==> src/rtl/alu_arbiter.sv <==
// Two-port arbiter in front of a single combinational ALU.
// One request is accepted at a time. Its operands are registered, the ALU is
// evaluated for one cycle, and the result is returned on one response channel
// together with the ID of the requester that issued it.

// Combinational ALU shared by both requesters.
// Opcodes: 0 ADD, 1 SUB, 2 AND, 3 OR, 4 XOR, 5 NOT A, 6 A<<1, 7 A>>1.
module alu #(
    parameter int WIDTH = 4,
    parameter int OPW   = 3
) (
    input  logic [WIDTH-1:0] A,
    input  logic [WIDTH-1:0] B,
    input  logic [OPW-1:0]   op,
    output logic [WIDTH-1:0] alu_out
);
    localparam logic [OPW-1:0] OP_ADD = OPW'(0);
    localparam logic [OPW-1:0] OP_SUB = OPW'(1);
    localparam logic [OPW-1:0] OP_AND = OPW'(2);
    localparam logic [OPW-1:0] OP_OR  = OPW'(3);
    localparam logic [OPW-1:0] OP_XOR = OPW'(4);
    localparam logic [OPW-1:0] OP_NOT = OPW'(5);
    localparam logic [OPW-1:0] OP_SHL = OPW'(6);
    localparam logic [OPW-1:0] OP_SHR = OPW'(7);

    // Result selection; sums and differences simply wrap at WIDTH bits.
    always_comb begin
        alu_out = '0;
        case (op)
            OP_ADD:  alu_out = A + B;
            OP_SUB:  alu_out = A - B;
            OP_AND:  alu_out = A & B;
            OP_OR:   alu_out = A | B;
            OP_XOR:  alu_out = A ^ B;
            OP_NOT:  alu_out = ~A;
            OP_SHL:  alu_out = {A[WIDTH-2:0], 1'b0};
            OP_SHR:  alu_out = {1'b0, A[WIDTH-1:1]};
            default: alu_out = '0;
        endcase
    end
endmodule

module alu_arbiter #(
    parameter int WIDTH = 4,
    parameter int OPW   = 3,
    parameter int CNTW  = 8
) (
    input  logic             clk,
    input  logic             rst,
    input  logic             req0_valid,
    output logic             req0_ready,
    input  logic [WIDTH-1:0] req0_A,
    input  logic [WIDTH-1:0] req0_B,
    input  logic [OPW-1:0]   req0_op,
    input  logic             req1_valid,
    output logic             req1_ready,
    input  logic [WIDTH-1:0] req1_A,
    input  logic [WIDTH-1:0] req1_B,
    input  logic [OPW-1:0]   req1_op,
    output logic             rsp_valid,
    input  logic             rsp_ready,
    output logic             rsp_id,
    output logic [WIDTH-1:0] rsp_out,
    output logic             busy,
    output logic [CNTW-1:0]  op_count
);
    typedef enum logic [1:0] {
        S_IDLE = 2'd0,
        S_EXEC = 2'd1,
        S_RESP = 2'd2
    } state_t;

    state_t           state_q, state_d;
    logic             ptr_q, ptr_d;
    logic [WIDTH-1:0] a_q, a_d;
    logic [WIDTH-1:0] b_q, b_d;
    logic [OPW-1:0]   op_q, op_d;
    logic             id_q, id_d;
    logic [WIDTH-1:0] rsp_out_q, rsp_out_d;
    logic             rsp_id_q, rsp_id_d;
    logic [CNTW-1:0]  cnt_q, cnt_d;
    logic             gnt0, gnt1;
    logic [WIDTH-1:0] alu_out;

    // The ALU only ever sees the operand registers, so its inputs are
    // quiet (zero) after reset and independent of the request ports.
    alu #(
        .WIDTH (WIDTH),
        .OPW   (OPW)
    ) u_alu (
        .A       (a_q),
        .B       (b_q),
        .op      (op_q),
        .alu_out (alu_out)
    );

    // Next-state logic: grant selection in IDLE, result capture in EXEC,
    // response handshake in RESP.
    always_comb begin
        state_d   = state_q;
        ptr_d     = ptr_q;
        a_d       = a_q;
        b_d       = b_q;
        op_d      = op_q;
        id_d      = id_q;
        rsp_out_d = rsp_out_q;
        rsp_id_d  = rsp_id_q;
        cnt_d     = cnt_q;
        gnt0      = 1'b0;
        gnt1      = 1'b0;
        case (state_q)
            S_IDLE: begin
                // Readies are masked during reset so every output reads 0.
                if (!rst) begin
                    if (req0_valid && (!req1_valid || !ptr_q)) begin
                        gnt0 = 1'b1;
                    end else if (req1_valid) begin
                        gnt1 = 1'b1;
                    end
                end
                if (gnt0) begin
                    a_d     = req0_A;
                    b_d     = req0_B;
                    op_d    = req0_op;
                    id_d    = 1'b0;
                    ptr_d   = 1'b1;
                    state_d = S_EXEC;
                end else if (gnt1) begin
                    a_d     = req1_A;
                    b_d     = req1_B;
                    op_d    = req1_op;
                    id_d    = 1'b1;
                    ptr_d   = 1'b0;
                    state_d = S_EXEC;
                end
            end
            S_EXEC: begin
                rsp_out_d = alu_out;
                rsp_id_d  = id_q;
                state_d   = S_RESP;
            end
            S_RESP: begin
                // Acceptance of the next request waits for the IDLE cycle.
                if (rsp_ready) begin
                    cnt_d   = cnt_q + 1'b1;
                    state_d = S_IDLE;
                end
            end
            default: state_d = S_IDLE;
        endcase
    end

    // State and datapath registers with synchronous reset.
    always_ff @(posedge clk) begin
        if (rst) begin
            state_q   <= S_IDLE;
            ptr_q     <= 1'b0;
            a_q       <= '0;
            b_q       <= '0;
            op_q      <= '0;
            id_q      <= 1'b0;
            rsp_out_q <= '0;
            rsp_id_q  <= 1'b0;
            cnt_q     <= '0;
        end else begin
            state_q   <= state_d;
            ptr_q     <= ptr_d;
            a_q       <= a_d;
            b_q       <= b_d;
            op_q      <= op_d;
            id_q      <= id_d;
            rsp_out_q <= rsp_out_d;
            rsp_id_q  <= rsp_id_d;
            cnt_q     <= cnt_d;
        end
    end

    assign req0_ready = gnt0;
    assign req1_ready = gnt1;
    assign rsp_valid  = (state_q == S_RESP);
    assign busy       = (state_q == S_EXEC) || (state_q == S_RESP);
    assign rsp_out    = rsp_out_q;
    assign rsp_id     = rsp_id_q;
    assign op_count   = cnt_q;
endmodule

==> config.mk <==
export PLATFORM = asap7
export DESIGN_NAME = alu_arbiter
export DESIGN_NICKNAME = d
export VERILOG_FILES = /design/src/rtl/alu_arbiter.sv
export SDC_FILE = /design/constraint.sdc
export NUM_CORES = 1
export LEC_CHECK = 0
export ABC_AREA = 0
export BUFFER_PORTS_ARGS = -buffer_cell BUFx2_ASAP7_75t_R
export CAP_MARGIN = 10
export CORE_ASPECT_RATIO = 1.4
export CORE_MARGIN = 1
export CORE_UTILIZATION = 31
export CORNER = TC
export CTS_CLUSTER_SIZE = 14
export DETAILED_ROUTE_END_ITERATION = 10
export PLACE_DENSITY = 0.56
export SYNTH_ARGS = -nofsm -noshare
export SYNTH_HDL_FRONTEND = slang
export SYNTH_HIERARCHICAL = 1
export SYNTH_MINIMUM_KEEP_SIZE = 0
export SYNTH_SLANG_ARGS = --single-unit
export TNS_END_PERCENT = 10
==> constraint.sdc <==
# times in ps, capacitances in fF
create_clock -name clk -period 336 [get_ports clk]
set_input_delay 33.6 -clock clk [delete_from_list [all_inputs] [get_ports clk]]
set_output_delay 33.6 -clock clk [all_outputs]
set_load 10 [all_outputs]
==> asap7_excerpts/config.mk <==
# From asap7/config.mk (excerpt)
# A value set with ?= is a default, which the design's own settings replace.
export DONT_USE_CELLS          = *x1p*_ASAP7* *xp*_ASAP7*
export DONT_USE_CELLS          += SDF* ICG*
export PLACE_DENSITY ?= 0.60
export MIN_ROUTING_LAYER       ?= M2
export MIN_CLK_ROUTING_LAYER   ?= M4
export MAX_ROUTING_LAYER       ?= M7
==> asap7_excerpts/tech.lef <==
# From asap7/lef/asap7_tech_1x_201209.lef (excerpt)
LAYER M2
  TYPE ROUTING ;
  DIRECTION HORIZONTAL ;
  WIDTH 0.018 ;
  PITCH 0.045 0.036 ;
END M2
LAYER M3
  TYPE ROUTING ;
  DIRECTION VERTICAL ;
  PITCH 0.036 ;
  WIDTH 0.018 ;
END M3
LAYER M4
  TYPE ROUTING ;
  DIRECTION HORIZONTAL ;
  PITCH 0.048 ;
  WIDTH 0.024 ;
END M4
LAYER M5
  TYPE ROUTING ;
  DIRECTION VERTICAL ;
  PITCH 0.048 ;
  WIDTH 0.024 ;
END M5
LAYER M6
  TYPE ROUTING ;
  DIRECTION HORIZONTAL ;
  PITCH 0.064 ;
  WIDTH 0.032 ;
END M6
LAYER M7
  TYPE ROUTING ;
  DIRECTION VERTICAL ;
  PITCH 0.064 ;
  WIDTH 0.032 ;
  TYPE ROUTING ;
  DIRECTION VERTICAL ;
END M7
# From asap7/lef/asap7sc7p5t_28_R_1x_220121a.lef (excerpt)
SITE asap7sc7p5t
  CLASS CORE ;
  SIZE 0.054 BY 0.270 ;
END asap7sc7p5t
==> asap7_excerpts/setRC.tcl <==
# From asap7/setRC.tcl (excerpt)
# kohm/um and fF/um, for estimates until the routed wires are extracted.
set_layer_rc -layer M2 -resistance 4.62311E-02 -capacitance 1.84542E-01
set_layer_rc -layer M3 -resistance 3.63251E-02 -capacitance 1.53955E-01
set_layer_rc -layer M4 -resistance 2.03083E-02 -capacitance 1.89434E-01
set_layer_rc -layer M5 -resistance 1.93005E-02 -capacitance 1.71593E-01
set_layer_rc -layer M6 -resistance 1.18619E-02 -capacitance 1.76146E-01
set_layer_rc -layer M7 -resistance 1.25311E-02 -capacitance 1.47030E-01
set_wire_rc -signal -resistance 3.23151E-02 -capacitance 1.73323E-01
set_wire_rc -clock -resistance 5.13971E-02 -capacitance 1.44549E-01
==> asap7_excerpts/cells.lib <==
/* An excerpt, not the whole library; the values are those that the flow read. Cells: for some kinds
   of gate, the type with the most instances after synthesis of the first run. Some cells of the
   worst setup path after layout of the first run are included. Delay tables are given for some arcs
   of that path. Where several tables fit an arc's edges, the slowest sets its delay; tables that
   set no delay on this path are left out. Units and nominal conditions, the same in each file, are
   given once. Other cells, attributes and tables are omitted. */
/* asap7/lib/NLDM/asap7sc7p5t_AO_RVT_TT_nldm_211120.lib.gz */
library (asap7sc7p5t_AO_RVT_TT_nldm_211120) {
  delay_model : table_lookup;
  capacitive_load_unit (1,ff);
  leakage_power_unit : "1pW";
  time_unit : "1ps";
  voltage_unit : "1V";
  input_threshold_pct_fall : 50;
  input_threshold_pct_rise : 50;
  nom_temperature : 25;
  nom_voltage : 0.7;
  output_threshold_pct_fall : 50;
  output_threshold_pct_rise : 50;
  slew_lower_threshold_pct_fall : 10;
  slew_lower_threshold_pct_rise : 10;
  slew_upper_threshold_pct_fall : 90;
  slew_upper_threshold_pct_rise : 90;
  operating_conditions (PVT_0P7V_25C) {
    process : 1;
    temperature : 25;
    voltage : 0.7;
  }
  lu_table_template (delay_template_7x7_x1) {
    variable_1 : input_net_transition;
    variable_2 : total_output_net_capacitance;
  }
  cell (AOI22x1_ASAP7_75t_R) {
    area : 0.1458;
    pin (Y) {
      direction : output;
      function : "(!A1 * !B1) + (!A1 * !B2) + (!A2 * !B1) + (!A2 * !B2)";
      timing () {
        related_pin : "B2";
        timing_sense : negative_unate;
        timing_type : combinational;
        when : "(!A1 * !A2 * B1)";
        cell_fall (delay_template_7x7_x1) {
          index_1 ("5, 10, 20, 40, 80, 160, 320");
          index_2 ("0.72, 1.44, 2.88, 5.76, 11.52, 23.04, 46.08");
          values ( \
            "9.3864, 11.5139, 15.665, 23.8872, 40.271, 72.9939, 138.407", \
            "10.9318, 13.0844, 17.2317, 25.504, 41.8365, 74.6068, 139.949", \
            "14.0227, 16.3458, 20.5912, 28.6261, 45.1604, 77.8527, 143.227", \
            "18.1934, 21.3018, 26.6011, 35.5801, 51.9662, 84.4122, 149.551", \
            "23.7087, 27.8965, 35.125, 46.7857, 65.4259, 98.2121, 163.377", \
            "30.79, 36.4824, 46.0758, 61.886, 86.8919, 125.349, 190.716", \
            "39.8893, 47.2906, 60.1617, 81.174, 115.053, 165.89, 244.607" \
          );
        }
      }
    }
    pin (A1) {
      direction : input;
      capacitance : 1.07125;
      rise_capacitance : 1.07125;
      fall_capacitance : 1.05369;
    }
    pin (A2) {
      direction : input;
      capacitance : 1.20547;
      rise_capacitance : 1.20541;
      fall_capacitance : 1.20547;
    }
    pin (B1) {
      direction : input;
      capacitance : 0.977455;
      rise_capacitance : 0.977455;
      fall_capacitance : 0.976512;
    }
    pin (B2) {
      direction : input;
      capacitance : 1.12135;
      rise_capacitance : 1.10734;
      fall_capacitance : 1.12135;
    }
  }
}
/* asap7/lib/NLDM/asap7sc7p5t_INVBUF_RVT_TT_nldm_220122.lib.gz */
library (asap7sc7p5t_INVBUF_RVT_TT_nldm_211120) {
  lu_table_template (delay_template_7x7_x1) {
    variable_1 : input_net_transition;
    variable_2 : total_output_net_capacitance;
  }
  cell (INVx1_ASAP7_75t_R) {
    area : 0.04374;
    leakage_power () {
      value : 51.1588;
    }
    pin (Y) {
      direction : output;
      function : "!A";
      timing () {
        related_pin : "A";
        timing_sense : negative_unate;
        timing_type : combinational;
        cell_rise (delay_template_7x7_x1) {
          index_1 ("5, 10, 20, 40, 80, 160, 320");
          index_2 ("0.72, 1.44, 2.88, 5.76, 11.52, 23.04, 46.08");
          values ( \
            "6.90715, 9.84125, 15.5755, 26.9756, 49.6911, 95.0852, 185.841", \
            "8.69936, 11.6159, 17.3129, 28.738, 51.4415, 96.774, 187.526", \
            "11.5932, 15.2686, 21.1646, 32.4575, 55.0418, 100.506, 191.151", \
            "15.6899, 20.6986, 28.2361, 39.9619, 62.513, 107.798, 198.791", \
            "21.0838, 28.1233, 38.7407, 54.3196, 77.9532, 123.03, 213.516", \
            "28.5652, 38.3047, 53.061, 74.7708, 106.1, 154.007, 243.749", \
            "38.8422, 52.0426, 72.259, 102.852, 146.785, 210.057, 305.864" \
          );
        }
      }
    }
    pin (A) {
      direction : input;
      capacitance : 0.619928;
      rise_capacitance : 0.619928;
      fall_capacitance : 0.619647;
    }
  }
}
/* asap7/lib/NLDM/asap7sc7p5t_OA_RVT_TT_nldm_211120.lib.gz */
library (asap7sc7p5t_OA_RVT_TT_nldm_211120) {
  cell (OA21x2_ASAP7_75t_R) {
    area : 0.10206;
    leakage_power () {
      value : 177.822;
    }
    pin (Y) {
      direction : output;
      function : "(A1 * B) + (A2 * B)";
    }
    pin (A1) {
      direction : input;
      capacitance : 0.554684;
      rise_capacitance : 0.547145;
      fall_capacitance : 0.554684;
    }
    pin (A2) {
      direction : input;
      capacitance : 0.584891;
      rise_capacitance : 0.583924;
      fall_capacitance : 0.584891;
    }
    pin (B) {
      direction : input;
      capacitance : 0.572654;
      rise_capacitance : 0.572654;
      fall_capacitance : 0.565111;
    }
  }
}
/* asap7/lib/NLDM/asap7sc7p5t_SEQ_RVT_TT_nldm_220123.lib */
library (asap7sc7p5t_SEQ_RVT_TT_nldm_220123) {
  cell (DFFHQNx1_ASAP7_75t_R) {
    area : 0.2916;
    leakage_power () {
      value : 229.737;
    }
    pin (QN) {
      direction : output;
      function : "IQN";
    }
    pin (CLK) {
      direction : input;
      capacitance : 0.474736;
      rise_capacitance : 0.474467;
      fall_capacitance : 0.474736;
    }
    pin (D) {
      direction : input;
      capacitance : 0.558822;
      rise_capacitance : 0.558822;
      fall_capacitance : 0.555706;
    }
    ff (IQN,IQNN) {
      clocked_on : "CLK";
      next_state : "!D";
    }
  }
}
/* asap7/lib/NLDM/asap7sc7p5t_SIMPLE_RVT_TT_nldm_211120.lib.gz */
library (asap7sc7p5t_SIMPLE_RVT_TT_nldm_211120) {
  lu_table_template (delay_template_7x7_x1) {
    variable_1 : input_net_transition;
    variable_2 : total_output_net_capacitance;
  }
  cell (AND2x2_ASAP7_75t_R) {
    area : 0.08748;
    pin (Y) {
      direction : output;
      function : "(A * B)";
      timing () {
        related_pin : "B";
        timing_sense : positive_unate;
        timing_type : combinational;
        cell_rise (delay_template_7x7_x1) {
          index_1 ("5, 10, 20, 40, 80, 160, 320");
          index_2 ("1.44, 2.88, 5.76, 11.52, 23.04, 46.08, 92.16");
          values ( \
            "19.3874, 22.9997, 29.2926, 41.028, 63.9819, 109.645, 200.823", \
            "21.042, 24.6474, 30.9179, 42.684, 65.5665, 111.298, 202.421", \
            "24.0901, 27.6689, 33.958, 45.7099, 68.6626, 114.338, 205.529", \
            "29.1856, 32.8519, 39.2134, 50.9233, 73.883, 119.549, 210.757", \
            "35.9253, 39.6315, 46.0417, 57.8838, 80.9535, 126.654, 217.862", \
            "44.7857, 48.6958, 55.1477, 66.9493, 90.0904, 136.087, 227.247", \
            "55.5272, 59.9823, 66.7524, 78.5316, 101.355, 147.208, 238.648" \
          );
        }
      }
    }
    pin (A) {
      direction : input;
      capacitance : 0.483326;
      rise_capacitance : 0.483326;
      fall_capacitance : 0.470103;
    }
    pin (B) {
      direction : input;
      capacitance : 0.526322;
      rise_capacitance : 0.526025;
      fall_capacitance : 0.526322;
    }
  }
}
-- Word-level counts from Yosys, hierarchy flattened
Cells that the tools add are included.
- bits of input ports: 27
- register bits after elaboration: 28
- word-level logic and storage cells: 62
- output and inout port bits: 17
- $add $sub $neg: 3
- reduce and logical (&&, ||, !) cells: 11
- eq/ne operators: 11
- bitwise gates (word level): 4
- multiplexer cells: 24
- operators with widths (cell ; count):
    $pmux W4 S8 ; 1
    $mux W4 ; 4
    $mux W1 ; 13
    $eq A3 B3 Y1 const B ; 4
    $add A8 B1 Y8 const B ; 1
    $eq A3 B2 Y1 const B ; 2
    $mux W2 ; 3
    $mux W3 ; 2
    $pmux W2 S3 ; 1
    $reduce_and A2 Y1 ; 3
    $add A4 B4 Y4 ; 1
    $and A4 B4 Y4 ; 1
    $not A4 Y4 ; 1
    $or A4 B4 Y4 ; 1
    $sub A4 B4 Y4 ; 1
    $xor A4 B4 Y4 ; 1
    $eq A3 B1 Y1 const B ; 1
    $logic_not A3 Y1 ; 1
    $ne A3 B3 Y1 const B ; 1
    $eq A2 B1 Y1 const B ; 1
    $eq A2 B2 Y1 const B ; 1
    $logic_not A1 Y1 ; 2
    $logic_not A2 Y1 ; 1
    $logic_or A1 B1 Y1 ; 2
    other kinds (3) ; 3

-- Logic depth before layout (Yosys ltp)
Gate-level depths: netlist of the first run.
- word-level depth: 9
- depth in mapped cells: 11
- mapped depth without buffers: 10

-- Hierarchy
The synthesis of the first run kept the hierarchy.
- modules (own cells, without submodules) (module ; times used ; sequential area each (um^2) ; cells each ; area each (um^2)):
    alu_arbiter ; 1 ; 8.165 ; 164 ; 20.091
    alu ; 1 ; 0.000 ; 70 ; 7.465

-- Worst setup path before layout of the first run
OpenSTA, ideal clock, no wires.
- path kind: reg-to-reg
- start: register op_q[1]
- end: register rsp_out_q[2] (netlist: rsp_out[2])
- setup time: 20.2 ps
- cell stages (with the launch flop): 12
- data required time: 315.8 ps
- slack: 18.1 ps
- buffers on the path: 1
- arrival time: 297.7 ps
- clock period less this slack: 317.9 ps
- cell sequence: DFFHQNx1 > INVx1 > BUFx6f > NOR2x2 > AO211x2 > AND2x2 > FAx1 > XNOR2x2 > XNOR2x2 > NAND2x1 > OA21x2 > OA211x2
- cells in the longest elaborated chain, start to end: 2
- elaborated cells on any way between the ends: 9
- those cells by class: 7 x eq/ne; 1 x mux; 1 x reduce/logical
- RTL lines (what ; RTL line ; source):
    start, declared ; 77 ; logic [OPW-1:0] op_q, op_d;
    start signal, assigned ; 170 ; op_q <= op_d;
    $eq A3 B3 Y1 (tied with other cells) ; 29 ; case (op)
    $pmux W4 S8 (*) ; 29 ;
    via alu_out[2] ; 83 ; logic [WIDTH-1:0] alu_out;
    end signal, assigned ; 172 ; rsp_out_q <= rsp_out_d;
    end, declared ; 79 ; logic [WIDTH-1:0] rsp_out_q, rsp_out_d;
The timed path passes the listed nets; every way through them passes the cells marked *.
A chain may end at the register's enable or synchronous reset.

-- Final worst setup path of the first run
- start: register b_q[1]
- end: register rsp_out_q[2] (netlist: rsp_out[2])
- cells in the longest elaborated chain, start to end: 2
- elaborated cells on any way between the ends: 3
- those cells by class: 2 x add/sub; 1 x mux
- RTL lines (what ; RTL line ; source):
    start, declared ; 76 ; logic [WIDTH-1:0] b_q, b_d;
    start signal, assigned ; 159 ; b_q <= '0;
    start signal, assigned ; 169 ; b_q <= b_d;
    $sub A4 B4 Y4 or $add A4 B4 Y4 (tied branches) ; 31, 30 ;
    $pmux W4 S8 (*) ; 29 ;
    via alu_out[2] ; 83 ;
Marks and branches as above.

-- The excerpt's cells in the synthesized netlist of the first run
- cells by type (cell type ; count ; area (um^2)):
    INVx1 ; 40 ; 1.750
    DFFHQNx1 ; 28 ; 8.165
    OA21x2 ; 25 ; 2.552
    AND2x2 ; 22 ; 1.925
    AOI22x1 ; 2 ; 0.292
    types not in the excerpt (31) ; 117 ; 12.874
    total ; 234 ; 27.556

-- Cell delays on the worst setup path of the routed design of the first run
Extracted parasitics: loads include the wires, and delays are computed at the effective capacitance, not at the whole load.
- path kind: reg-to-reg
- launch clock arrival: 55.5 ps
- arcs (cell type ; pins ; transitions ; input wire delay (ps) ; input slew (ps) ; load (fF) ; cell delay (ps)):
    DFFHQNx1 ; CLK to QN ; rise to fall ; 0.0 ; 29.0 ; 0.66 ; 52.5
    INVx1 ; A to Y ; fall to rise ; 0.0 ; 17.8 ; 5.09 ; 28.8
    AND2x2 ; B to Y ; rise to rise ; 0.3 ; 49.3 ; 1.18 ; 30.1
    AOI22x1 ; B2 to Y ; rise to fall ; 0.1 ; 11.7 ; 1.02 ; 12.3
    AND2x2 ; A to Y ; fall to fall ; 0.1 ; 19.4 ; 2.04 ; 26.4
    FAx1 ; B to CON ; fall to rise ; 0.1 ; 12.2 ; 1.00 ; 25.0
    XNOR2x2 ; B to Y ; rise to fall ; 0.1 ; 45.7 ; 0.87 ; 41.5
    XNOR2x2 ; B to Y ; fall to fall ; 0.1 ; 10.8 ; 1.02 ; 26.5
    NAND2x1 ; B to Y ; fall to rise ; 0.1 ; 10.4 ; 0.64 ; 9.9
    OA21x2 ; B to Y ; rise to rise ; 0.0 ; 17.2 ; 0.57 ; 22.4
    OA211x2 ; A1 to Y ; rise to rise ; 0.0 ; 8.5 ; 0.61 ; 24.6
- arrival time: 356.5 ps
- data required time: 383.4 ps
- slack: 26.9 ps

==> flow_metrics.env, run 1 <==
export IMPL_status="finished clean"
export IMPL_drv_slew=0
export IMPL_crit_end="rsp_out[2]"
export IMPL_rows=41
export IMPL_synth_common_cells="INVx1 (40), DFFHQNx1 (28), OA21x2 (25)"
export IMPL_io_buffers=43
export IMPL_synthXorXnorAreaFrac_pct=5.93
export IMPL_grtUsagem2_pct=10.2
export IMPL_crit_fanout=6
export IMPL_die_h_um=13.2
export IMPL_path_buf_inv=1
export IMPL_cts_tree="done"
export IMPL_synth_cells=234
export IMPL_ant_nets=0
export IMPL_wl_m3_um=278
export IMPL_slowest_delay_ps=52
export IMPL_worstPathRequired_ps=383
export IMPL_synthAdderAreaFrac_pct=1.69
export IMPL_timing_final_ws_setup_ps=26.9
export IMPL_cts_buffer_depth=2
export IMPL_dr_wl_m4_um=30
export IMPL_numClockSinks=28
export IMPL_startpoint_type="register"
export IMPL_yosys_top_cells_area="DFFHQNx1 (30%), OA21x2 (9.3%), AO21x1 (7.3%), AND2x2 (7.0%), INVx1 (6.3%)"
export IMPL_wl_m2_um=209
export IMPL_yosysUniqueCellTypes=36
export IMPL_start_util_pct=31.4
export IMPL_cp_slowest_cell="DFFHQNx1"
export IMPL_worstMarginPinSlew_ps=98.9
export IMPL_drt_iter0_markers=62
export IMPL_r2r_setup_slack_ps=27
export IMPL_synth_seq_cells=28
export IMPL_antenna_cells=0
export IMPL_dp_slack_ps=23.5
export IMPL_crit_path_end_kind="register"
export IMPL_root_buffer="BUFx4"
export IMPL_grt_overflow=0
export IMPL_finalCritPeriodShare_pct=92.0
export IMPL_drive_gt1_share_pct=50.7
export IMPL_synthesis_nets=262
export IMPL_critPathKind="register to register"
export IMPL_grt_pass1_vias=2053
export IMPL_powerDensity_mw_per_mm2=9160
export IMPL_drc_errors=0
export IMPL_dr_pass1_iters=2
export IMPL_vias_per_cell=5.76
export IMPL_finClkSkew_ps=3.11
export IMPL_core_area_um2=87.9
export IMPL_synth_top_cell_by_area="DFFHQNx1"
export IMPL_use_m4_pct=1.41
export IMPL_io_pins=44
export IMPL_fin_area_um2=32.9
export IMPL_cts_buffers=3
export IMPL_syn2layout_area_growth_pct=19.3
export IMPL_startpoint="b_q[1]"
export IMPL_synth_comb_area_leader="compound AO/OA/AOI/OAI gates"
export IMPL_fmax_ghz=3.23
export IMPL_grt_pass1_wl_um=898
export IMPL_synthesis_area_um2=27.6
export IMPL_fp_dieArea_um2=131
export IMPL_hold_viol=0
export IMPL_peakVddDrop_mv=2.18
export IMPL_reg2reg_depth=10
export IMPL_cp_num_cells=10
export IMPL_die_x_um=9.97
export IMPL_r2r_end="rsp_out[2]"
export IMPL_cts_max_level=1
export IMPL_yosysMostFrequentCell="INVx1"
export IMPL_synth_top_cell_area_share_pct=29.6
export IMPL_setup_tns_ps=0
export IMPL_grt_busiest_layer="M3"
export IMPL_avgSynthCellArea_um2=0.118
export IMPL_wl_per_cell_um=1.55
export IMPL_drv_cap=0
export IMPL_hp_class="primary input to register"
export IMPL_synthSimpleGateAreaFrac_pct=17.8
export IMPL_slew_headroom_pct=69.1
export IMPL_grt_max_degree=16
export IMPL_clkLatencyLatePin_ps=56
export IMPL_cp_arrival_ps=357
export IMPL_synth_compound_area_share_pct=33.1
export IMPL_gp_congestion=0.522
export IMPL_yosys_warnings=33
export IMPL_grt_usage_pct=5.23
export IMPL_regToRegStartpoint="b_q[1]"
export IMPL_wl_um=551
export IMPL_placedInstanceArea_um2=32.4
export IMPL_num_vias=2049
export IMPL_setup_violations=0
export IMPL_synth_yosys_seq_area_share_pct=29.6
export IMPL_hpwl_um=441
export IMPL_synthArstFlopShare_pct=0
export IMPL_clkTransAtPathRegs_ps=31
export IMPL_period_needed_ps=309
export IMPL_rsz0062_at_grt="false"
export IMPL_crit_chain="INVx1, AND2x2, AOI22x1, AND2x2, FAx1, XNOR2x2, XNOR2x2, NAND2x1, OA21x2, OA211x2"
export IMPL_p_leak_uw=0.0278
export IMPL_grtUsagem3_pct=11.0
export IMPL_cts_resized=0
export IMPL_nets=303
export IMPL_critPathTopFamily="XOR/XNOR gates"
export IMPL_synth_ff_type="DFFHQNx1"
-- state kept, by name (all words and copies together) (netlist names) --
| register | cells |
|---|---|
| a_q | 4 |
| b_q | 4 |
| id_q | 1 |
| op_count | 8 |
| op_q | 3 |
| ptr_q | 1 |
| rsp_id | 1 |
| rsp_out | 4 |
| state_q | 2 |
-- power by group --
part | switching (uW) | leakage [uW] | total (uW) | internal [uW]
sequential | 2.87 | 0.00629 | 113 | 110
clock | 30.8 | 0.000495 | 52.6 | 21.8
combinational | 68.8 | 0.0210 | 136 | 66.7
-- how the worst min path moves through the flow --
stage                         start         end  slack [ps]  depth (start not counted)
after global routing      rsp_ready  state_q[1]           3                          3
after global placement          rst  state_q[1]          58                          2
after CTS                 rsp_ready  state_q[1]           3                          3
after detailed placement        rst  state_q[1]          58                          2
after floorplan           rsp_ready  state_q[1]          46                          2
final                     rsp_ready  state_q[1]           3                          3
-- tightest hold or removal path, cell delays in order --
cell and delay, ps:
BUFx2 16, OR3x1 18, AOI21x1 9
-- stage by stage --
step,utilization [%],hold WS (ps),total power [uW],instances
6_report,37.4,3.27,301,356
5_1_grt,37.4,3.24,312,356
4_1_cts,37.4,2.69,303,356
3_5_place_dp,36.9,58.5,253,351
3_3_place_gp,36.9,57.9,252,351
2_1_floorplan,-,46.1,236,234
-- cell type report --
type	count	area, um^2
Inverter	42	1.87
Timing Repair Buffer	52	3.91
Multi-Input combinational cell	148	16.1
Tap cell	82	2.39
Fill cell	461	55.0
Sequential cell	28	8.16
Clock buffer	4	0.423
-- what timing repair did --
action / CTS / global route
setup buffers: 0 / 0
hold buffers: 1 / 0
endpoints found under the hold margin: 3 / 0
-- kinds of logic after synthesis --
kind of cell             Yosys count
AO/OA/AOI/OAI                     82
buffers and inverters             58
AND/OR/NAND/NOR                   53
flip-flops                        28
XOR/XNOR                          10
adder cells (fa/ha/maj)            3
-- placed cells by master (no fill, tap or decap), drive strengths merged, types with 2 or more instances in the layout --
cell / n
BUF: 56
INV: 42
DFFHQN: 28
OA21: 25
AO21: 23
AND2: 22
OA211: 11
XNOR2: 7
NAND2: 6
OR3: 6
AND3: 6
OAI21: 4
AOI21: 4
AO32: 4
NOR2: 4
AO221: 4
XOR2: 3
OR2: 3
OR4: 2
OR5: 2
AO211: 2
AOI22: 2
MAJ: 2
-- layer usage --
metal | part of all wire, % | vias up
M7 | 0 | -
M6 | 0 | 0
M5 | 6.0 | 0
M4 | 5.4 | 34
M3 | 50 | 80
M2 | 38 | 1073
M1 | - | 862
(Power assumes the default switching activity.)
==> inputs of run 2 (changes only) <==
--- a/config.mk
+++ b/config.mk
@@ -13,5 +13,5 @@
 export CORE_UTILIZATION = 31
 export CORNER = TC
-export CTS_CLUSTER_SIZE = 14
+export CTS_CLUSTER_SIZE = 8
 export DETAILED_ROUTE_END_ITERATION = 10
 export PLACE_DENSITY = 0.56
==> constraint.sdc (replaced) <==
# times in ps, capacitances in fF
create_clock -name clk -period 336 [get_ports clk]
set_input_delay 67.2 -clock clk [delete_from_list [all_inputs] [get_ports clk]]
set_output_delay 67.2 -clock clk [all_outputs]
set_load 10 [all_outputs]
==> run 2 against run 1 <==
Against the previous run: sequential share of layout area about the same; setup slack worse by 14 ps; maximum frequency down 4.2%; critical path type is now register to output port; largest power group unchanged.
==> flow_metrics.env, run 2 (synthesis results as in run 1) <==
export IMPL_wl_per_cell_um=1.51
export IMPL_cts_resized=0
export IMPL_regToRegStartpoint="b_q[1]"
export IMPL_peakVddDrop_mv=2.45
export IMPL_post_cts_setup_buffers=0
export IMPL_fmax_ghz=3.10
export IMPL_min_from="rst"
export IMPL_cts_max_level=1
export IMPL_slew_headroom_pct=69.0
export IMPL_cts_buffer_depth=2
export IMPL_dp_cells=352
export IMPL_drive_gt1_share_pct=50.7
export IMPL_numClockSinks=28
export IMPL_cts_buffers=3
export IMPL_crit_path_end_kind="output port"
export IMPL_cp_arrival_ps=256
export IMPL_grt_pass1_vias=2000
export IMPL_fin_util_pct=37.4
export IMPL_nets=303
export IMPL_setup_violations=0
export IMPL_core_area_um2=87.9
export IMPL_num_vias=2058
export IMPL_clkLatencyLatePin_ps=58
export IMPL_hp_class="primary input to register"
export IMPL_fp_dieArea_um2=131
export IMPL_die_x_um=9.97
export IMPL_drc_errors=0
export IMPL_rows=41
export IMPL_clkPwrFrac_pct=16.8
export IMPL_r2r_setup_slack_ps=26
export IMPL_startpoint_type="register"
export IMPL_final_cell_mix="BUFx2 (43), INVx1 (40), DFFHQNx1 (28)"
export IMPL_powerDensity_mw_per_mm2=9080
export IMPL_grt_pass1_wl_um=882
export IMPL_combPwrFrac_pct=45.3
export IMPL_dr_pass1_iters=3
export IMPL_cts_tree="done"
export IMPL_seqCellArea_um2=8.16
export IMPL_p_int_uw=194
export IMPL_die_h_um=13.2
export IMPL_worstPathRequired_ps=269
export IMPL_io_buffers=43
export IMPL_grt_max_degree=17
export IMPL_gp_congestion=0.521
export IMPL_fin_area_um2=32.8
export IMPL_p_switching_uw=104
export IMPL_n_fill_cell=469
export IMPL_p_leak_uw=0.0278
export IMPL_drv_cap=0
export IMPL_reg2reg_depth=10
export IMPL_period_needed_ps=323
export IMPL_finClkSkew_ps=4.23
export IMPL_rsz0062_at_grt="false"
export IMPL_vias_per_cell=5.78
export IMPL_largest_reg_flops=8
export IMPL_holdPathStages=2
export IMPL_ant_nets=0
export IMPL_grt_overflow=0
export IMPL_start_util_pct=31.4
export IMPL_final_common_cell="BUFx2"
export IMPL_swShare_pct=34.8
export IMPL_grt_usage_pct=5.12
export IMPL_multi_input_area_um2=16.1
export IMPL_p_seq_share_pct=37.9
export IMPL_worstHoldEndpoint="op_count[6]"
export IMPL_instances_no_fill=356
export IMPL_antenna_cells=0
export IMPL_placedInstanceArea_um2=32.5
export IMPL_status="finished clean"
export IMPL_crit_fanout=11
export IMPL_setup_tns_ps=0
export IMPL_worstMarginPinSlew_ps=99.2
export IMPL_io_pins=44
export IMPL_drt_iter0_markers=53
export IMPL_hold_viol=0
export IMPL_r2r_end="rsp_out[2]"
export IMPL_root_buffer="BUFx4"
export IMPL_ctsHoldBuffers=0
export IMPL_syn2layout_area_growth_pct=19.2
export IMPL_wl_um=539
export IMPL_power_uw=298
export IMPL_critPathKind="register to output port"
export IMPL_clkTransAtPathRegs_ps=33
export IMPL_drv_slew=0
export IMPL_hpwl_um=440
export IMPL_finalCritPeriodShare_pct=96.1
==> run 2: cell count changes in the layout (fill, tap and decap cells not counted), sizes merged <==
cell	before	now
INV	42	43
BUF	56	55
==> run 2: worst max path at each step <==
stage,slack [ps],endpoint,startpoint
floorplan,18,rsp_out[2],op_q[1]
global placement,27,rsp_out[2],b_q[1]
detailed placement,24,rsp_out[2],b_q[1]
CTS,13,rsp_valid,state_q[0]
global route,3,rsp_valid,state_q[0]
finish,13,rsp_valid,state_q[0]
==> run 2: per-layer routing <==
layer,vias up,wire (um),track usage (%)
M5,0,31,2.62
M2,1090,211,10.5
M4,33,25,1.31
M3,73,270,10.5
M7,-,0,0
M6,0,0,0
M1,862,-,-
==> run 2: through the flow <==
step	worst slack [ps]	hold slack, ps
CTS	13.4	27.3
global route	3.11	25.3
global placement	26.8	65.1
detailed placement	23.7	66.3
floorplan	18.1	65.7
finish	13.2	24.3
==> run 2: cell type report <==
cell class | instances | share of cell area [%]
multi-input cells | 148 | 49.1
flip-flops and latches | 28 | 24.9
well taps | 82 | 7.28
inverters | 42 | 5.68
repair buffers | 52 | 11.9
clock buffers | 3 | 0.932
clock inverters | 1 | 0.222
==> run 2: power groups by stage <==
stage / clock, uW / combinational, uW / sequential, uW
after floorplan: 0 / 118 / 117
after global placement: 0 / 136 / 117
after detailed placement: 0 / 136 / 117
after CTS: 50.8 / 136 / 113
after global routing: 53.4 / 142 / 113
final: 50.1 / 135 / 113
==> run 2: worst max-delay path, stage by stage, from the launching register on <==
cell      delay, ps
DFFHQNx1         73
INVx1            51
NOR2x1           30
BUFx2            42
